Note: the PDK is modified. The flow below ran on ASAP7 with modified .lib files, in which the cells' delays, pin capacitances and power were randomly rescaled. The results are therefore not those of the original ASAP7. The other PDK files (.lef, .gds, wire RC) are unchanged.

<file path="src/rtl/ahb_master_arbiter.sv">
// Two-master AHB arbiter: M0 = CPU, M1 = DMA.
// Registered one-hot grants, address/data-phase owner tracking, ownership
// changes only at transfer boundaries (arbitration points). Policy layers:
// HLOCK, DMA starvation guard, per-tenure beat limit, reflex boost for M1,
// and fixed CPU priority as the fallback.
module ahb_master_arbiter #(
  parameter int unsigned MAX_HOLD     = 16,
  parameter int unsigned STARVE_LIMIT = 8
) (
  input  logic       clk,
  input  logic       rst,
  input  logic [1:0] hbusreq,
  input  logic [1:0] hlock,
  input  logic [3:0] htrans_m,
  input  logic       hready,
  input  logic       reflex_boost,
  output logic [1:0] hgrant,
  output logic       hmaster,
  output logic       hmaster_data,
  output logic       hmastlock,
  output logic       handover,
  output logic       starve_evt
);

  localparam logic [1:0] HTRANS_IDLE   = 2'b00;
  localparam logic [1:0] HTRANS_NONSEQ = 2'b10;
  localparam logic [7:0] LP_MAX_HOLD   = 8'(MAX_HOLD);
  localparam logic [7:0] LP_STARVE     = 8'(STARVE_LIMIT);
  localparam logic [7:0] LP_CNT_MAX    = '1;

  typedef enum logic [1:0] {
    OWN0   = 2'd0,
    OWN1   = 2'd1,
    LOCKED = 2'd2
  } state_t;

  state_t     r_state;
  state_t     w_state_nxt;
  logic [1:0] r_hgrant;
  logic       r_hmaster;
  logic       r_hmaster_data;
  logic       r_handover;
  logic [7:0] r_beat_cnt;
  logic [7:0] r_starve_cnt;

  logic [1:0] w_own_trans;
  logic       w_own_req;
  logic       w_oth_req;
  logic       w_own_lock;
  logic       w_ap;
  logic       w_lock_ap;
  logic       w_winner;
  logic       w_starve_force;
  logic       w_hmaster_nxt;
  logic       w_handover;
  logic       w_starve_evt;
  logic [7:0] w_beat_nxt;
  logic [7:0] w_starve_nxt;

  // Current owner's view of the bus.
  assign w_own_trans = r_hmaster ? htrans_m[3:2] : htrans_m[1:0];
  assign w_own_req   = r_hmaster ? hbusreq[1]    : hbusreq[0];
  assign w_oth_req   = r_hmaster ? hbusreq[0]    : hbusreq[1];
  assign w_own_lock  = r_hmaster ? hlock[1]      : hlock[0];

  // Boundary: accepted cycle where the owner is idle or starting a new transfer.
  assign w_ap      = hready && ((w_own_trans == HTRANS_IDLE) ||
                                (w_own_trans == HTRANS_NONSEQ));
  assign w_lock_ap = w_ap && w_own_lock && w_own_req;

  // Winner selection for a non-locked arbitration point, first match wins.
  always_comb begin
    w_winner       = r_hmaster;
    w_starve_force = 1'b0;
    if (hbusreq[0] ^ hbusreq[1]) begin
      w_winner = hbusreq[1];
    end else if (!hbusreq[0]) begin
      w_winner = r_hmaster;
    end else if (r_starve_cnt >= LP_STARVE) begin
      w_winner       = 1'b1;
      w_starve_force = 1'b1;
    end else if (r_beat_cnt >= LP_MAX_HOLD) begin
      w_winner = ~r_hmaster;
    end else if (reflex_boost) begin
      w_winner = 1'b1;
    end else begin
      w_winner = 1'b0;
    end
  end

  // Next-state and next-owner decision; lock overrides all other rules.
  always_comb begin
    w_state_nxt   = r_state;
    w_hmaster_nxt = r_hmaster;
    w_starve_evt  = 1'b0;
    if (w_lock_ap) begin
      w_state_nxt = LOCKED;
    end else if (w_ap) begin
      w_hmaster_nxt = w_winner;
      w_state_nxt   = w_winner ? OWN1 : OWN0;
      w_starve_evt  = w_starve_force;
    end
  end

  assign w_handover = (w_hmaster_nxt != r_hmaster);

  // Counter next values; beats are not accumulated during a locked tenure.
  always_comb begin
    w_beat_nxt = r_beat_cnt;
    if (w_handover || !w_oth_req) begin
      w_beat_nxt = '0;
    end else if ((r_state != LOCKED) && !w_lock_ap && hready &&
                 w_own_trans[1] && (r_beat_cnt != LP_CNT_MAX)) begin
      w_beat_nxt = r_beat_cnt + 8'd1;
    end

    w_starve_nxt = r_starve_cnt;
    if (!hbusreq[1] || (w_handover && w_hmaster_nxt)) begin
      w_starve_nxt = '0;
    end else if (w_ap && !r_hmaster && !w_hmaster_nxt &&
                 (r_starve_cnt != LP_CNT_MAX)) begin
      w_starve_nxt = r_starve_cnt + 8'd1;
    end
  end

  // State register with registered grant, owner and handover pulse.
  always_ff @(posedge clk or posedge rst) begin
    if (rst) begin
      r_state    <= OWN0;
      r_hmaster  <= 1'b0;
      r_hgrant   <= 2'b01;
      r_handover <= 1'b0;
    end else begin
      r_state    <= w_state_nxt;
      r_hmaster  <= w_hmaster_nxt;
      r_hgrant   <= w_hmaster_nxt ? 2'b10 : 2'b01;
      r_handover <= w_handover;
    end
  end

  // Tenure beat counter and M1 starvation counter.
  always_ff @(posedge clk or posedge rst) begin
    if (rst) begin
      r_beat_cnt   <= '0;
      r_starve_cnt <= '0;
    end else begin
      r_beat_cnt   <= w_beat_nxt;
      r_starve_cnt <= w_starve_nxt;
    end
  end

  // Data-phase owner follows the address-phase owner on each accepted cycle.
  always_ff @(posedge clk or posedge rst) begin
    if (rst) begin
      r_hmaster_data <= 1'b0;
    end else if (hready) begin
      r_hmaster_data <= r_hmaster;
    end
  end

  assign hgrant       = r_hgrant;
  assign hmaster      = r_hmaster;
  assign hmaster_data = r_hmaster_data;
  assign handover     = r_handover;
  assign starve_evt   = w_starve_evt;
  assign hmastlock    = (r_state == LOCKED) && (w_own_trans != HTRANS_IDLE);

endmodule

</file>
<file path="config.mk">
export PLATFORM = asap7
export DESIGN_NAME = ahb_master_arbiter
export DESIGN_NICKNAME = d
export VERILOG_FILES = /design/src/rtl/ahb_master_arbiter.sv
export SDC_FILE = /design/constraint.sdc
export NUM_CORES = 1
export LEC_CHECK = 0
export BUFFER_PORTS_ARGS = -buffer_cell BUFx2_ASAP7_75t_R
export CORE_MARGIN = 1
export CORE_UTILIZATION = 55
export CORNER = WC
export CTS_CLUSTER_DIAMETER = 40
export DETAILED_ROUTE_END_ITERATION = 8
export GPL_TIMING_DRIVEN = 1
export PLACE_DENSITY = 0.78
export SYNTH_ARGS = -nofsm -noshare
export SYNTH_HDL_FRONTEND = slang
export SYNTH_SLANG_ARGS = --single-unit
export WC_NLDM_LIB_FILES = /design/modified/asap7sc7p5t_AO_RVT_SS_nldm_211120.lib /design/modified/asap7sc7p5t_INVBUF_RVT_SS_nldm_220122.lib /design/modified/asap7sc7p5t_OA_RVT_SS_nldm_211120.lib /design/modified/asap7sc7p5t_SIMPLE_RVT_SS_nldm_211120.lib /design/modified/asap7sc7p5t_SEQ_RVT_SS_nldm_220123.lib
</file>
<file path="constraint.sdc">
# times in ps, capacitances in fF
create_clock -name clk -period 960 [get_ports clk]
set_clock_uncertainty 15 [all_clocks]
set_input_delay 96 -clock clk [delete_from_list [all_inputs] [get_ports clk]]
set_output_delay 96 -clock clk [all_outputs]
set_load 5 [all_outputs]
</file>
<file path="asap7_excerpts/config.mk">
# Some lines of asap7/config.mk
# The design's config.mk overrides what is set with ?=.
export DONT_USE_CELLS          = *x1p*_ASAP7* *xp*_ASAP7*
export DONT_USE_CELLS          += SDF* ICG*
export IO_PLACER_H             ?= M4
export IO_PLACER_V             ?= M5
export MIN_ROUTING_LAYER       ?= M2
export MIN_CLK_ROUTING_LAYER   ?= M4
export MAX_ROUTING_LAYER       ?= M7
</file>
<file path="asap7_excerpts/tech.lef">
# Some lines of asap7/lef/asap7_tech_1x_201209.lef
LAYER M1
  TYPE ROUTING ;
  DIRECTION VERTICAL ;
  PITCH 0.036 ;
  WIDTH 0.018 ;
END M1
LAYER M2
  TYPE ROUTING ;
  DIRECTION HORIZONTAL ;
  WIDTH 0.018 ;
  PITCH 0.045 0.036 ;
END M2
LAYER M3
  TYPE ROUTING ;
  DIRECTION VERTICAL ;
  PITCH 0.036 ;
  WIDTH 0.018 ;
END M3
LAYER M4
  TYPE ROUTING ;
  DIRECTION HORIZONTAL ;
  PITCH 0.048 ;
  WIDTH 0.024 ;
END M4
LAYER M5
  TYPE ROUTING ;
  DIRECTION VERTICAL ;
  PITCH 0.048 ;
  WIDTH 0.024 ;
END M5
LAYER M6
  TYPE ROUTING ;
  DIRECTION HORIZONTAL ;
  PITCH 0.064 ;
  WIDTH 0.032 ;
END M6
LAYER M7
  TYPE ROUTING ;
  DIRECTION VERTICAL ;
  PITCH 0.064 ;
  WIDTH 0.032 ;
  TYPE ROUTING ;
  DIRECTION VERTICAL ;
END M7
# Some lines of asap7/lef/asap7sc7p5t_28_R_1x_220121a.lef
SITE asap7sc7p5t
  CLASS CORE ;
  SIZE 0.054 BY 0.270 ;
END asap7sc7p5t
</file>
<file path="asap7_excerpts/setRC.tcl">
# Some lines of asap7/setRC.tcl
# kohm/um and fF/um, for estimates until the routed wires are extracted.
set_layer_rc -layer M2 -resistance 4.62311E-02 -capacitance 1.84542E-01
set_layer_rc -layer M3 -resistance 3.63251E-02 -capacitance 1.53955E-01
set_layer_rc -layer M4 -resistance 2.03083E-02 -capacitance 1.89434E-01
set_layer_rc -layer M5 -resistance 1.93005E-02 -capacitance 1.71593E-01
set_layer_rc -layer M6 -resistance 1.18619E-02 -capacitance 1.76146E-01
set_layer_rc -layer M7 -resistance 1.25311E-02 -capacitance 1.47030E-01
set_wire_rc -signal -resistance 3.23151E-02 -capacitance 1.73323E-01
set_wire_rc -clock -resistance 5.13971E-02 -capacitance 1.44549E-01
</file>
<file path="asap7_excerpts/modified/cells.lib">
/* modified .lib: these are not the original PDK's values */
/* Excerpt of the modified library that the flow read. It holds, for a selection of cell families,
   the type with the most instances after synthesis. It also covers part of the worst setup path
   after synthesis. Delay tables are given for some arcs of that path, cut to the rows and columns
   near its slews and loads. Where several tables fit an arc's edges, the slowest sets its delay;
   tables that set no delay on this path are left out. Further tables are examples, with their first
   few index points only. Units and nominal conditions, the same in each file, are given once. Other
   cells, attributes and tables are omitted. */
/* /design/modified/asap7sc7p5t_AO_RVT_SS_nldm_211120.lib (modified) */
library (asap7sc7p5t_AO_RVT_SS_nldm_211120) {
  delay_model : table_lookup;
  capacitive_load_unit (1,ff);
  leakage_power_unit : "1pW";
  time_unit : "1ps";
  voltage_unit : "1V";
  input_threshold_pct_fall : 50;
  input_threshold_pct_rise : 50;
  nom_voltage : 0.63;
  output_threshold_pct_fall : 50;
  output_threshold_pct_rise : 50;
  slew_lower_threshold_pct_fall : 10;
  slew_lower_threshold_pct_rise : 10;
  slew_upper_threshold_pct_fall : 90;
  slew_upper_threshold_pct_rise : 90;
  lu_table_template (delay_template_7x7_x1) {
    variable_1 : input_net_transition;
    variable_2 : total_output_net_capacitance;
  }
  cell (AO21x1_ASAP7_75t_R) {
    area : 0.08748;
    leakage_power () {
      value : 3717.68;
    }
    pin (Y) {
      direction : output;
      function : "(A1 * A2) + (B)";
      max_capacitance : 46.08;
    }
    pin (A1) {
      direction : input;
      capacitance : 0.509361;
      rise_capacitance : 0.509361;
      fall_capacitance : 0.501989;
    }
    pin (A2) {
      direction : input;
      capacitance : 0.522969;
      rise_capacitance : 0.522734;
      fall_capacitance : 0.522969;
    }
    pin (B) {
      direction : input;
      capacitance : 0.52385;
      rise_capacitance : 0.520088;
      fall_capacitance : 0.52385;
    }
  }
  cell (AO221x2_ASAP7_75t_R) {
    area : 0.16038;
    pin (Y) {
      direction : output;
      function : "(A1 * A2) + (B1 * B2) + (C)";
      max_capacitance : 92.16;
      timing () {
        related_pin : "A1";
        timing_sense : positive_unate;
        timing_type : combinational;
        when : "(A2 * B1 * !B2 * !C)";
        cell_fall (delay_template_7x7_x1) {
          index_1 ("40, 80");
          index_2 ("1.44, 2.88");
          values ( \
            "91.1741, 100.804", \
            "101.032, 110.69" \
          );
        }
      }
    }
    pin (A1) {
      direction : input;
      capacitance : 0.432123;
      rise_capacitance : 0.42799;
      fall_capacitance : 0.432123;
    }
    pin (A2) {
      direction : input;
      capacitance : 0.400525;
      rise_capacitance : 0.39984;
      fall_capacitance : 0.400525;
    }
    pin (B1) {
      direction : input;
      capacitance : 0.478729;
      rise_capacitance : 0.478434;
      fall_capacitance : 0.478729;
    }
    pin (B2) {
      direction : input;
      capacitance : 0.446082;
      rise_capacitance : 0.446082;
      fall_capacitance : 0.44233;
    }
    pin (C) {
      direction : input;
      capacitance : 0.443334;
      rise_capacitance : 0.439459;
      fall_capacitance : 0.443334;
    }
  }
}
/* /design/modified/asap7sc7p5t_INVBUF_RVT_SS_nldm_220122.lib (modified) */
library (asap7sc7p5t_INVBUF_RVT_SS_nldm_211120) {
  lu_table_template (delay_template_7x7_x1) {
    variable_1 : input_net_transition;
    variable_2 : total_output_net_capacitance;
  }
  power_lut_template (power_template_7x7_x1) {
    variable_1 : input_transition_time;
    variable_2 : total_output_net_capacitance;
  }
  cell (BUFx6f_ASAP7_75t_R) {
    area : 0.1458;
    leakage_power () {
      value : 8882.6;
    }
    pin (Y) {
      direction : output;
      function : "A";
      max_capacitance : 184.32;
      timing () {
        related_pin : "A";
        timing_sense : positive_unate;
        timing_type : combinational;
        cell_fall (delay_template_7x7_x1) {
          index_1 ("20, 40");
          index_2 ("5.76, 11.52");
          values ( \
            "56.9807, 66.9734", \
            "69.2003, 79.1406" \
          );
        }
      }
    }
    pin (A) {
      direction : input;
      capacitance : 1.39905;
      rise_capacitance : 1.39905;
      fall_capacitance : 1.39752;
    }
  }
  cell (INVx1_ASAP7_75t_R) {
    area : 0.04374;
    leakage_power () {
      value : 763.731;
    }
    pin (Y) {
      direction : output;
      function : "!A";
      max_capacitance : 46.08;
      timing () {
        related_pin : "A";
        timing_sense : negative_unate;
        timing_type : combinational;
        cell_rise (delay_template_7x7_x1) {
          index_1 ("5, 10, 20");
          index_2 ("0.72, 1.44, 2.88");
          values ( \
            "11.029, 16.2319, 26.5054", \
            "12.9931, 18.2319, 28.5171", \
            "16.8831, 22.232, 32.5403" \
          );
        }
      }
      internal_power () {
        related_pin : "A";
        rise_power (power_template_7x7_x1) {
          index_1 ("5, 10");
          index_2 ("0.72, 1.44");
          values ( \
            "0.0565683, 0.0574415", \
            "0.0549512, 0.0561959" \
          );
        }
      }
    }
    pin (A) {
      direction : input;
      capacitance : 0.81606;
      rise_capacitance : 0.81606;
      fall_capacitance : 0.815138;
    }
  }
}
/* /design/modified/asap7sc7p5t_OA_RVT_SS_nldm_211120.lib (modified) */
library (asap7sc7p5t_OA_RVT_SS_nldm_211120) {
  lu_table_template (delay_template_7x7_x1) {
    variable_1 : input_net_transition;
    variable_2 : total_output_net_capacitance;
  }
  cell (OA31x2_ASAP7_75t_R) {
    area : 0.2187;
    pin (Y) {
      direction : output;
      function : "(A1 * B1) + (A2 * B1) + (A3 * B1)";
      max_capacitance : 92.16;
      timing () {
        related_pin : "A3";
        timing_sense : positive_unate;
        timing_type : combinational;
        cell_fall (delay_template_7x7_x1) {
          index_1 ("20, 40, 80");
          index_2 ("1.44, 2.88, 5.76");
          values ( \
            "66.5217, 75.5142, 90.1566", \
            "75.4752, 84.4183, 99.0753", \
            "88.6842, 98.0599, 113.322" \
          );
        }
      }
    }
    pin (A1) {
      direction : input;
      capacitance : 1.0018;
      rise_capacitance : 0.989663;
      fall_capacitance : 1.0018;
    }
    pin (A2) {
      direction : input;
      capacitance : 1.007;
      rise_capacitance : 0.997672;
      fall_capacitance : 1.007;
    }
    pin (A3) {
      direction : input;
      capacitance : 1.22499;
      rise_capacitance : 1.22499;
      fall_capacitance : 1.22116;
    }
    pin (B1) {
      direction : input;
      capacitance : 0.568713;
      rise_capacitance : 0.568713;
      fall_capacitance : 0.561758;
    }
  }
  cell (OAI21x1_ASAP7_75t_R) {
    area : 0.11664;
    leakage_power () {
      value : 2348.33;
    }
    pin (Y) {
      direction : output;
      function : "(!A1 * !A2) + (!B)";
      max_capacitance : 46.08;
    }
    pin (A1) {
      direction : input;
      capacitance : 1.25445;
      rise_capacitance : 1.25445;
      fall_capacitance : 1.24255;
    }
    pin (A2) {
      direction : input;
      capacitance : 1.06673;
      rise_capacitance : 1.06673;
      fall_capacitance : 1.06445;
    }
    pin (B) {
      direction : input;
      capacitance : 1.42442;
      rise_capacitance : 1.4233;
      fall_capacitance : 1.42442;
    }
  }
}
/* /design/modified/asap7sc7p5t_SIMPLE_RVT_SS_nldm_211120.lib (modified) */
library (asap7sc7p5t_SIMPLE_RVT_SS_nldm_211120) {
  lu_table_template (delay_template_7x7_x1) {
    variable_1 : input_net_transition;
    variable_2 : total_output_net_capacitance;
  }
  power_lut_template (power_template_7x7_x1) {
    variable_1 : input_transition_time;
    variable_2 : total_output_net_capacitance;
  }
  cell (AND2x2_ASAP7_75t_R) {
    area : 0.08748;
    leakage_power () {
      value : 4132.98;
    }
    pin (Y) {
      direction : output;
      function : "(A * B)";
      max_capacitance : 92.16;
      internal_power () {
        related_pin : "B";
        rise_power (power_template_7x7_x1) {
          index_1 ("5, 10, 20");
          index_2 ("1.44, 2.88, 5.76");
          values ( \
            "0.130517, 0.136204, 0.141255", \
            "0.128921, 0.134231, 0.13942", \
            "0.125583, 0.130501, 0.1354" \
          );
        }
      }
    }
    pin (A) {
      direction : input;
      capacitance : 0.510145;
      rise_capacitance : 0.510145;
      fall_capacitance : 0.498356;
    }
    pin (B) {
      direction : input;
      capacitance : 0.559042;
      rise_capacitance : 0.558472;
      fall_capacitance : 0.559042;
    }
  }
  cell (AND5x1_ASAP7_75t_R) {
    area : 0.11664;
    pin (Y) {
      direction : output;
      function : "(A * B * C * D * E)";
      max_capacitance : 368.64;
      timing () {
        related_pin : "C";
        timing_sense : positive_unate;
        timing_type : combinational;
        cell_rise (delay_template_7x7_x1) {
          index_1 ("80, 160, 320");
          index_2 ("5.76, 11.52");
          values ( \
            "169.763, 231.326", \
            "189.487, 251.902", \
            "217.669, 280.376" \
          );
        }
      }
    }
    pin (A) {
      direction : input;
      capacitance : 0.548367;
      rise_capacitance : 0.546376;
      fall_capacitance : 0.548367;
    }
    pin (B) {
      direction : input;
      capacitance : 0.493718;
      rise_capacitance : 0.493718;
      fall_capacitance : 0.482935;
    }
    pin (C) {
      direction : input;
      capacitance : 0.492209;
      rise_capacitance : 0.492209;
      fall_capacitance : 0.479501;
    }
    pin (D) {
      direction : input;
      capacitance : 0.49188;
      rise_capacitance : 0.49188;
      fall_capacitance : 0.47988;
    }
    pin (E) {
      direction : input;
      capacitance : 0.535223;
      rise_capacitance : 0.535223;
      fall_capacitance : 0.520607;
    }
  }
  cell (NAND2x1_ASAP7_75t_R) {
    area : 0.08748;
    leakage_power () {
      value : 1478.86;
    }
    pin (Y) {
      direction : output;
      function : "(!A) + (!B)";
      max_capacitance : 46.08;
      timing () {
        related_pin : "B";
        timing_sense : negative_unate;
        timing_type : combinational;
        cell_fall (delay_template_7x7_x1) {
          index_1 ("20, 40, 80, 160");
          index_2 ("0.72, 1.44");
          values ( \
            "22.5263, 28.58", \
            "29.0766, 37.3897", \
            "37.2202, 48.6237", \
            "46.8153, 62.7525" \
          );
        }
      }
    }
    pin (A) {
      direction : input;
      capacitance : 1.28561;
      rise_capacitance : 1.28561;
      fall_capacitance : 1.24046;
    }
    pin (B) {
      direction : input;
      capacitance : 1.28498;
      rise_capacitance : 1.28485;
      fall_capacitance : 1.28498;
    }
  }
  cell (NOR2x1_ASAP7_75t_R) {
    area : 0.08748;
    leakage_power () {
      value : 1785.34;
    }
    pin (Y) {
      direction : output;
      function : "(!A * !B)";
      max_capacitance : 46.08;
      timing () {
        related_pin : "A";
        timing_sense : negative_unate;
        timing_type : combinational;
        cell_rise (delay_template_7x7_x1) {
          index_1 ("5, 10, 20");
          index_2 ("0.72, 1.44");
          values ( \
            "22.3115, 29.7517", \
            "24.9229, 32.4182", \
            "29.4435, 36.9949" \
          );
        }
      }
    }
    pin (A) {
      direction : input;
      capacitance : 1.26928;
      rise_capacitance : 1.23267;
      fall_capacitance : 1.26928;
    }
    pin (B) {
      direction : input;
      capacitance : 1.29013;
      rise_capacitance : 1.29013;
      fall_capacitance : 1.28781;
    }
  }
  cell (OR3x1_ASAP7_75t_R) {
    area : 0.08748;
    leakage_power () {
      value : 1982.87;
    }
    pin (Y) {
      direction : output;
      function : "(A) + (B) + (C)";
      max_capacitance : 46.08;
      timing () {
        related_pin : "A";
        timing_sense : positive_unate;
        timing_type : combinational;
        cell_rise (delay_template_7x7_x1) {
          index_1 ("5, 10, 20");
          index_2 ("0.72, 1.44");
          values ( \
            "26.1811, 32.8137", \
            "28.5546, 35.2198", \
            "33.2879, 39.9178" \
          );
        }
      }
    }
    pin (A) {
      direction : input;
      capacitance : 0.669998;
      rise_capacitance : 0.669998;
      fall_capacitance : 0.669096;
    }
    pin (B) {
      direction : input;
      capacitance : 0.623302;
      rise_capacitance : 0.615257;
      fall_capacitance : 0.623302;
    }
    pin (C) {
      direction : input;
      capacitance : 0.623937;
      rise_capacitance : 0.613038;
      fall_capacitance : 0.623937;
    }
  }
  cell (TIEHIx1_ASAP7_75t_R) {
    area : 0.04374;
    leakage_power () {
      value : 2.26833;
    }
    pin (H) {
      direction : output;
      function : "1";
    }
  }
  cell (XNOR2x2_ASAP7_75t_R) {
    area : 0.16038;
    leakage_power () {
      value : 3837.55;
    }
    pin (Y) {
      direction : output;
      function : "(A * B) + (!A * !B)";
      max_capacitance : 92.16;
    }
    pin (A) {
      direction : input;
      capacitance : 1.14578;
      rise_capacitance : 1.14475;
      fall_capacitance : 1.14578;
    }
    pin (B) {
      direction : input;
      capacitance : 1.09066;
      rise_capacitance : 1.09066;
      fall_capacitance : 0.982533;
    }
  }
  cell (XOR2x2_ASAP7_75t_R) {
    area : 0.16038;
    pin (Y) {
      direction : output;
      function : "(A * !B) + (!A * B)";
      max_capacitance : 92.16;
      timing () {
        related_pin : "B";
        timing_sense : negative_unate;
        timing_type : combinational;
        when : "A";
        cell_rise (delay_template_7x7_x1) {
          index_1 ("40, 80, 160");
          index_2 ("1.44, 2.88");
          values ( \
            "87.5026, 96.2139", \
            "101.963, 110.653", \
            "122.416, 131.204" \
          );
        }
      }
    }
    pin (A) {
      direction : input;
      capacitance : 1.07601;
      rise_capacitance : 0.995054;
      fall_capacitance : 1.07601;
    }
    pin (B) {
      direction : input;
      capacitance : 1.14447;
      rise_capacitance : 1.14447;
      fall_capacitance : 1.1343;
    }
  }
}
/* /design/modified/asap7sc7p5t_SEQ_RVT_SS_nldm_220123.lib (modified) */
library (asap7sc7p5t_SEQ_RVT_SS_nldm_220123) {
  lu_table_template (delay_template_7x7) {
    variable_1 : input_net_transition;
    variable_2 : total_output_net_capacitance;
  }
  power_lut_template (passive_power_template_7x1) {
    variable_1 : input_transition_time;
  }
  cell (DFFASRHQNx1_ASAP7_75t_R) {
    area : 0.37908;
    leakage_power () {
      value : 8489.31;
    }
    pin (QN) {
      direction : output;
      function : "IQN";
      max_capacitance : 46.08;
      timing () {
        related_pin : "CLK";
        timing_sense : non_unate;
        timing_type : rising_edge;
        cell_rise (delay_template_7x7) {
          index_1 ("5, 10, 20");
          index_2 ("1.44, 2.88, 5.76, 11.52");
          values ( \
            "150.375, 174.644, 214.81, 284.638", \
            "153.717, 177.979, 218.144, 287.977", \
            "160.424, 184.689, 224.854, 294.68" \
          );
        }
      }
    }
    pin (CLK) {
      direction : input;
      capacitance : 0.520778;
      rise_capacitance : 0.520778;
      fall_capacitance : 0.520075;
      internal_power () {
        when : "(!D * !RESETN * !SETN * !QN)";
        rise_power (passive_power_template_7x1) {
          index_1 ("5, 10, 20");
          values ( \
            "0.184673, 0.183306, 0.181139" \
          );
        }
      }
    }
    pin (D) {
      direction : input;
      capacitance : 0.633373;
      rise_capacitance : 0.633373;
      fall_capacitance : 0.626032;
    }
    pin (RESETN) {
      direction : input;
      capacitance : 0.84483;
      rise_capacitance : 0.84483;
      fall_capacitance : 0.841279;
    }
    pin (SETN) {
      direction : input;
      capacitance : 1.23169;
      rise_capacitance : 1.23169;
      fall_capacitance : 1.23108;
    }
    ff (IQN,IQNN) {
      clear : "!SETN";
      clocked_on : "CLK";
      next_state : "!D";
      preset : "!RESETN";
    }
  }
}
</file>
The following results are with the modified .lib, not the original.
==> After elaboration in Yosys (flattened, before gate mapping) <==
Cells that the tools add are included.
Widths: inputs -> output; s select.
{ "op_classes": {"n_addsub": 2, "bitwise": 2, "mux": 24, "n_reduce_logical": 25, "n_eq_ne": 6, "n_lt_le_gt_ge": 2} }
{ "op_table": {"columns": ["cell", "count"], "rows": [
  ["$mux 8", 4],
  ["$add 8x1->8 const B", 2],
  ["$mux 1", 16],
  ["$ne 8x8->1 const B", 2],
  ["$logic_and 1x1->1", 12],
  ["$ge 8x4->1 const B", 1],
  ["$ge 8x5->1 const B", 1],
  ["$mux 2", 4],
  ["$reduce_bool 2->1", 4],
  ["$logic_not 1->1", 5],
  ["$eq 2x2->1 const B", 2],
  ["$logic_or 1x1->1", 3],
  ["$logic_not 2->1", 1],
  ["$ne 2x2->1 const B", 1],
  ["$ne 1x1->1", 1],
  ["$not 1->1", 1],
  ["$xor 1x1->1", 1]
]} }
{ "word_totals": {"word_cells": 68, "inputBits": 12, "reg_bits": 23, "output_inout_bits": 7} }

==> Logic depth before layout (Yosys ltp) <==
{ "depth": {"depth_word": 13, "depth_mapped": 9, "mapped_depth_nobuf": 6} }

==> Worst setup path before layout <==
No wires, ideal clock.
{ "synth_path": {"path_type": "reg2reg", "startpoint": "register r_starve_cnt[4]", "endpoint": "register r_starve_cnt[0]", "t_required_ps": 878.4, "stages_incl_launch_ff": 8, "setup_slack_ps": 81.5, "n_path_buf": 1, "arrival_ps": 796.8, "setup_ps": 66.6, "synth_period_minus_slack_ps": 878.5, "path_cell_list": "DFFASRHQNx1 > AND5x1 > NAND2x1 > OA31x2 > AO221x2 > BUFx6f > XOR2x2 > AND2x2"} }
{ "synth_via": {"elab_chain_len": 10, "elab_cells_between_ends": 15, "cone_classes": "order compare: 1; eq/ne: 2; mux: 6; reduce/logical: 6"} }
{ "synth_rtl": {"columns": ["item", "line", "rtl"], "rows": [
  ["start: declaration", "44", "logic [7:0] r_starve_cnt;"],
  ["start signal: assignment", "148", "r_starve_cnt <= w_starve_nxt;"],
  ["$ge 8x4->1", "79", "end else if (r_starve_cnt >= LP_STARVE) begin"],
  ["$mux 1", "79", null],
  ["$mux 1", "77", "end else if (!hbusreq[0]) begin"],
  ["$mux 1", "75", "if (hbusreq[0] ^ hbusreq[1]) begin"],
  ["$mux 1", "98", "end else if (w_ap) begin"],
  ["$mux 1", "96", "if (w_lock_ap) begin"],
  ["$ne 1x1->1 or $logic_not 1->1 (tied branches)", "105, 120", null],
  ["$logic_and 1x1->1, on equally long branches", "118, 120", null],
  ["$logic_or 1x1->1 or $logic_and 1x1->1 (tied branches)", "118, 120", null],
  ["$mux 8 or $reduce_bool 2->1 (tied branches)", null, null]
]} }
Several ways; a longest one is shown, not always the timed one.
A chain may end at the register's enable or synchronous reset.

==> Use of the excerpt's cells after synthesis <==
{ "synth_cells_by_type": {"columns": ["lib_cell", "count", "total_area_um2"], "rows": [
  ["DFFASRHQNx1", 22, 8.340],
  ["INVx1", 19, 0.831],
  ["AND2x2", 13, 1.137],
  ["OAI21x1", 7, 0.816],
  ["NAND2x1", 7, 0.612],
  ["OR3x1", 6, 0.525],
  ["XNOR2x2", 4, 0.642],
  ["AO21x1", 4, 0.350],
  ["BUFx6f", 3, 0.437],
  ["NOR2x1", 3, 0.262],
  ["XOR2x2", 2, 0.321],
  ["OA31x2", 1, 0.219],
  ["AO221x2", 1, 0.160],
  ["AND5x1", 1, 0.117],
  ["TIEHIx1", 1, 0.044],
  ["other types (21)", 44, 4.841],
  ["all cells", 138, 19.654]
]} }

==> Cell delays on the worst setup path before layout <==
No wires, ideal clock.
{ "synth_path_start": {"path_type": "reg2reg", "launch_clock_arrival_ps": 0.0} }
{ "synth_path_arcs": {"columns": ["lib_cell", "arc", "edges", "in_slew_ps", "output_load_fF", "arc_delay_ps", "t_out_ps"], "rows": [
  ["DFFASRHQNx1", "CLK to QN", "rise to rise", 0.0, 5.41, 206.6, 206.6],
  ["AND5x1", "C to Y", "rise to rise", 173.1, 2.10, 152.1, 358.7],
  ["NAND2x1", "B to Y", "rise to fall", 77.7, 1.22, 44.6, 403.3],
  ["OA31x2", "A3 to Y", "fall to fall", 51.3, 3.85, 93.3, 496.5],
  ["AO221x2", "A1 to Y", "fall to fall", 53.5, 1.40, 94.2, 590.8],
  ["BUFx6f", "A to Y", "fall to fall", 35.3, 9.33, 72.5, 663.3],
  ["XOR2x2", "B to Y", "fall to rise", 41.1, 0.56, 82.6, 745.8],
  ["AND2x2", "B to Y", "rise to rise", 25.1, 0.63, 51.0, 796.8]
]} }
{ "synth_path_end": {"arrival_ps": 796.8, "t_required_ps": 878.4, "setup_slack_ps": 81.5} }

The following results are with the modified .lib, not the original.
==> results by group <==
Hold path
  – Hold Crit Endpoint: hmaster_data
  – Worst min-delay path startpoint: hready
  – Hold Path Class: in -> reg
  – Worst hold stages: 4

Timing
  – Final Cycle Share: between 90 and 100%
  – # setup viols final: 0
  – Max frequency: 1047 MHz
  – Final Hold Vio Count: 0
  – Relative slew margins: 27.81%
  – Setup tns final: 0 ps
  – Unrepaired setup endpoints after global routing: yes
  – Final worst slack: approximately 4.5 ps
  – Max-slew violation total from the final report: 0
  – Minimum clock period: 955.5 ps
  – Hold Slack: approximately 34 ps
  – Worst slew pin tran: 231.0 ps

Place
  – Hpwl dp: 248.6 um
  – Port buffer count: 18
  – Setup slack after placement: between 30 and 40 ps
  – Placed cells: 220
  – Gpl congestion: roughly 0.53

Cells and area
  – P&R area growth vs syn: 22.33%
  – Diodes inserted: 0
  – Nets: a little over 200
  – Register area: 8.340 sq um
  – Fin cells: roughly 230
  – Share of cells above drive strength 1: ~41%
  – Multi-input logic area: 9.856 sq um
  – Fill count: around 180

Setup path
  – Data required, critical path: between 800 and 900 ps
  – Startpoint type of the worst setup path: register
  – CP top delay family: flip-flops
  – Crit end category: primary output
  – Reg2Reg Launch Point: hgrant[1]
  – CP arrival: ~840 ps
  – CP max FO: 6
  – Max incr delay on CP: between 200 and 300 ps
  – Reg2reg setup slack: roughly 15 ps
  – Slowest CP cell: DFFASRHQNx1
  – R2R cell count: 7
  – CP bufs+invs: 1
  – Worst path cell trace: NAND2x1, OA211x2, AND2x4, AND4x1, BUFx3
  – Setup CP Type: reg -> out
  – Terminus of the critical flop-to-flop path: r_beat_cnt[3]

Clock network
  – TritonCTS clock tree: done
  – H-tree Lvls: 1
  – Clock sinks: 22
  – Skew-Pair Late Insertion Delay: 141 ps
  – CTS max path bufs: 2
  – CTS Buf Count: 3
  – Root buffer cell: BUFx2
  – Clk slew on worst S/H paths: around 120 ps

Run
  – Max cap viols: 0

Routing
  – Initial DRC count: 19
  – ANT nets after route: 0
  – Wire length on M2: roughly 130 um
  – Via count: ~1400
  – Drt drc: 0
  – DR vias/cell: ~6.1
  – Wire per inst: between 1 and 1.5 um
  – M4 Routed Length: between 20 and 30 um
  – M3 wire length: roughly 170 um
  – Drt total wl: between 300 and 400 um
  – DRT Pass-1 Iters: 4

Global routing
  – First-pass GRT wire length: about 570 um
  – Largest net degree at the start of global routing: 23
  – GRT Resource Usage Total: under 10%
  – Vias in the first global route: ~1400
  – Grt total ovfl: 0

Floorplanning
  – Starting density of the core: 58.36%
  – Num rows: 21
  – Die Area: 63.63 sq um
  – Die height: around 8.0 um
  – Die Width: between 7 and 8 um
  – I/O pin cnt: 19
  – Core area: 33.68 sq um

Pwr
  – Max IR drop VDD: around 0.87 mV
  – Design Power: approximately 63 uW
  – Power Density: 2636 nW/um^2
  – Leak Pwr: a little over 400 nW

Yosys
  – Synth Warn #: 1
  – Syn Area/Cell: around 0.14 sq um
  – Synthesis-stage register bit count: 22
  – Synth unique cells: 36
  – Post-synthesis sequential area ratio: 42.43%
  – Synthesized area: about 20 sq um
  – Post-Synthesis Cells: roughly 140

Outcome
  – Outcome: completed
cell usage in the layout, fill, tap and decap left out, types with 2 or more instances in the layout:
master,Yosys,layout
AND2x2,13,13
AND3x1,7,7
AND4x1,5,5
AO21x1,4,4
BUFx2,1,34
DFFASRHQNx1,22,22
INVx1,19,18
NAND2x1,7,7
NOR2x1,3,3
OA211x2,6,6
OA21x2,6,6
OAI21x1,7,7
OR2x2,2,2
OR3x1,6,6
OR4x1,2,2
OR5x1,2,2
TIEHIx1,1,22
XNOR2x2,4,4
XOR2x2,2,2
worst min-delay path: stages:
cell,delay [ps]
BUFx2,35
BUFx2,62
NAND2x1,30
OA21x2,47
sequential cells by signal (all words and copies together) (netlist names):
register,count
hgrant,2
r_starve_cnt,8
handover,1
r_state,2
r_beat_cnt,8
hmaster_data,1
metrics by stage:
stage          cell area [sq um]  util (%)
6_report                   24.04     71.39
5_1_grt                    24.04     71.39
4_1_cts                    23.90     70.95
3_5_place_dp               22.98     68.23
3_3_place_gp               22.98     68.23
2_1_floorplan              20.57         -
cell type report:
type                            count  share of cell area [%]
Multi-Input combinational cell     91                   40.99
Tie cell                           22                   4.002
Clock buffer                        4                   1.637
Tap cell                           42                   5.094
Timing Repair Buffer               32                   9.764
Sequential cell                    22                   34.69
Inverter                           20                   3.821
cell usage after synthesis, drive strengths merged:
cell       instances  area, sq um
AND2              14        1.283
AND3               8       0.7144
AND4               6       0.6269
AND5               1       0.1166
AO21               5       0.4520
AO221              1       0.1604
AO32               1       0.1166
AOI21              1       0.1166
AOI22              1       0.1458
AOI221             1       0.2041
BUF                4       0.5103
DFFASRHQN         22        8.340
INV               20       0.9040
NAND2              7       0.6124
NOR2               4       0.4082
NOR3               1       0.1604
OA21               6       0.6124
OA211              6       0.6998
OA31               1       0.2187
OAI21              7       0.8165
OR2                2       0.1750
OR3                6       0.5249
OR4                3       0.3208
OR5                2       0.2333
TIEHI              1      0.04374
XNOR2              5       0.8165
XOR2               2       0.3208
layer usage:
metal | vias up | GRT usage [%] | part of all wire [%]
M7 | - | 0 | 0
M6 | 0 | 0 | 0
M5 | 0 | 1.940 | 2.4
M4 | 9 | 1.503 | 8.2
M3 | 78 | 14.85 | 50
M2 | 768 | 16.14 | 39
M1 | 556 | - | -
power by group:
| part | total (mW) | internal, mW | switching (mW) |
|---|---|---|---|
| registers | 0.0198 | 0.0162 | 0.00351 |
| clock network | 0.0131 | 0.00581 | 0.00730 |
| logic | 0.0305 | 0.0108 | 0.0194 |
worst max-delay path by stage:
| stage | start | to | slack [ps] | depth (start not counted) |
|---|---|---|---|---|
| 3_5_place_dp | hgrant[1] | r_beat_cnt[5] | 32 | 6 |
| 6_report | hgrant[1] | starve_evt | 4 | 5 |
| 3_3_place_gp | hgrant[1] | r_beat_cnt[5] | 49 | 6 |
| 2_1_floorplan | r_starve_cnt[4] | r_starve_cnt[0] | 82 | 7 |
| 5_1_grt | hgrant[1] | starve_evt | -19 | 5 |
| 4_1_cts | hgrant[1] | starve_evt | 0.4 | 5 |
cells by family (layout without fill, tap and decap cells):
logic type             after synthesis  count (layout)  share of synthesized area (%)
AND/OR/NAND/NOR                     54              54                          26.34
XOR/XNOR                             7               7                          5.786
AO/OA/AOI/OAI                       30              30                          18.03
other                                1              22                         0.2226
flip-flops                          22              22                          42.43
buffers and inverters               24              56                          7.196
timing repair:
action,CTS,global route
setup buffers,4,2
pin swaps,5,1
gates resized for setup,1,0
hold buffers,3,0
cloned,0,0
setup endpoints to repair,1,6
endpoints found under the hold margin,23,0
Power figures use the tool's default switching activity.
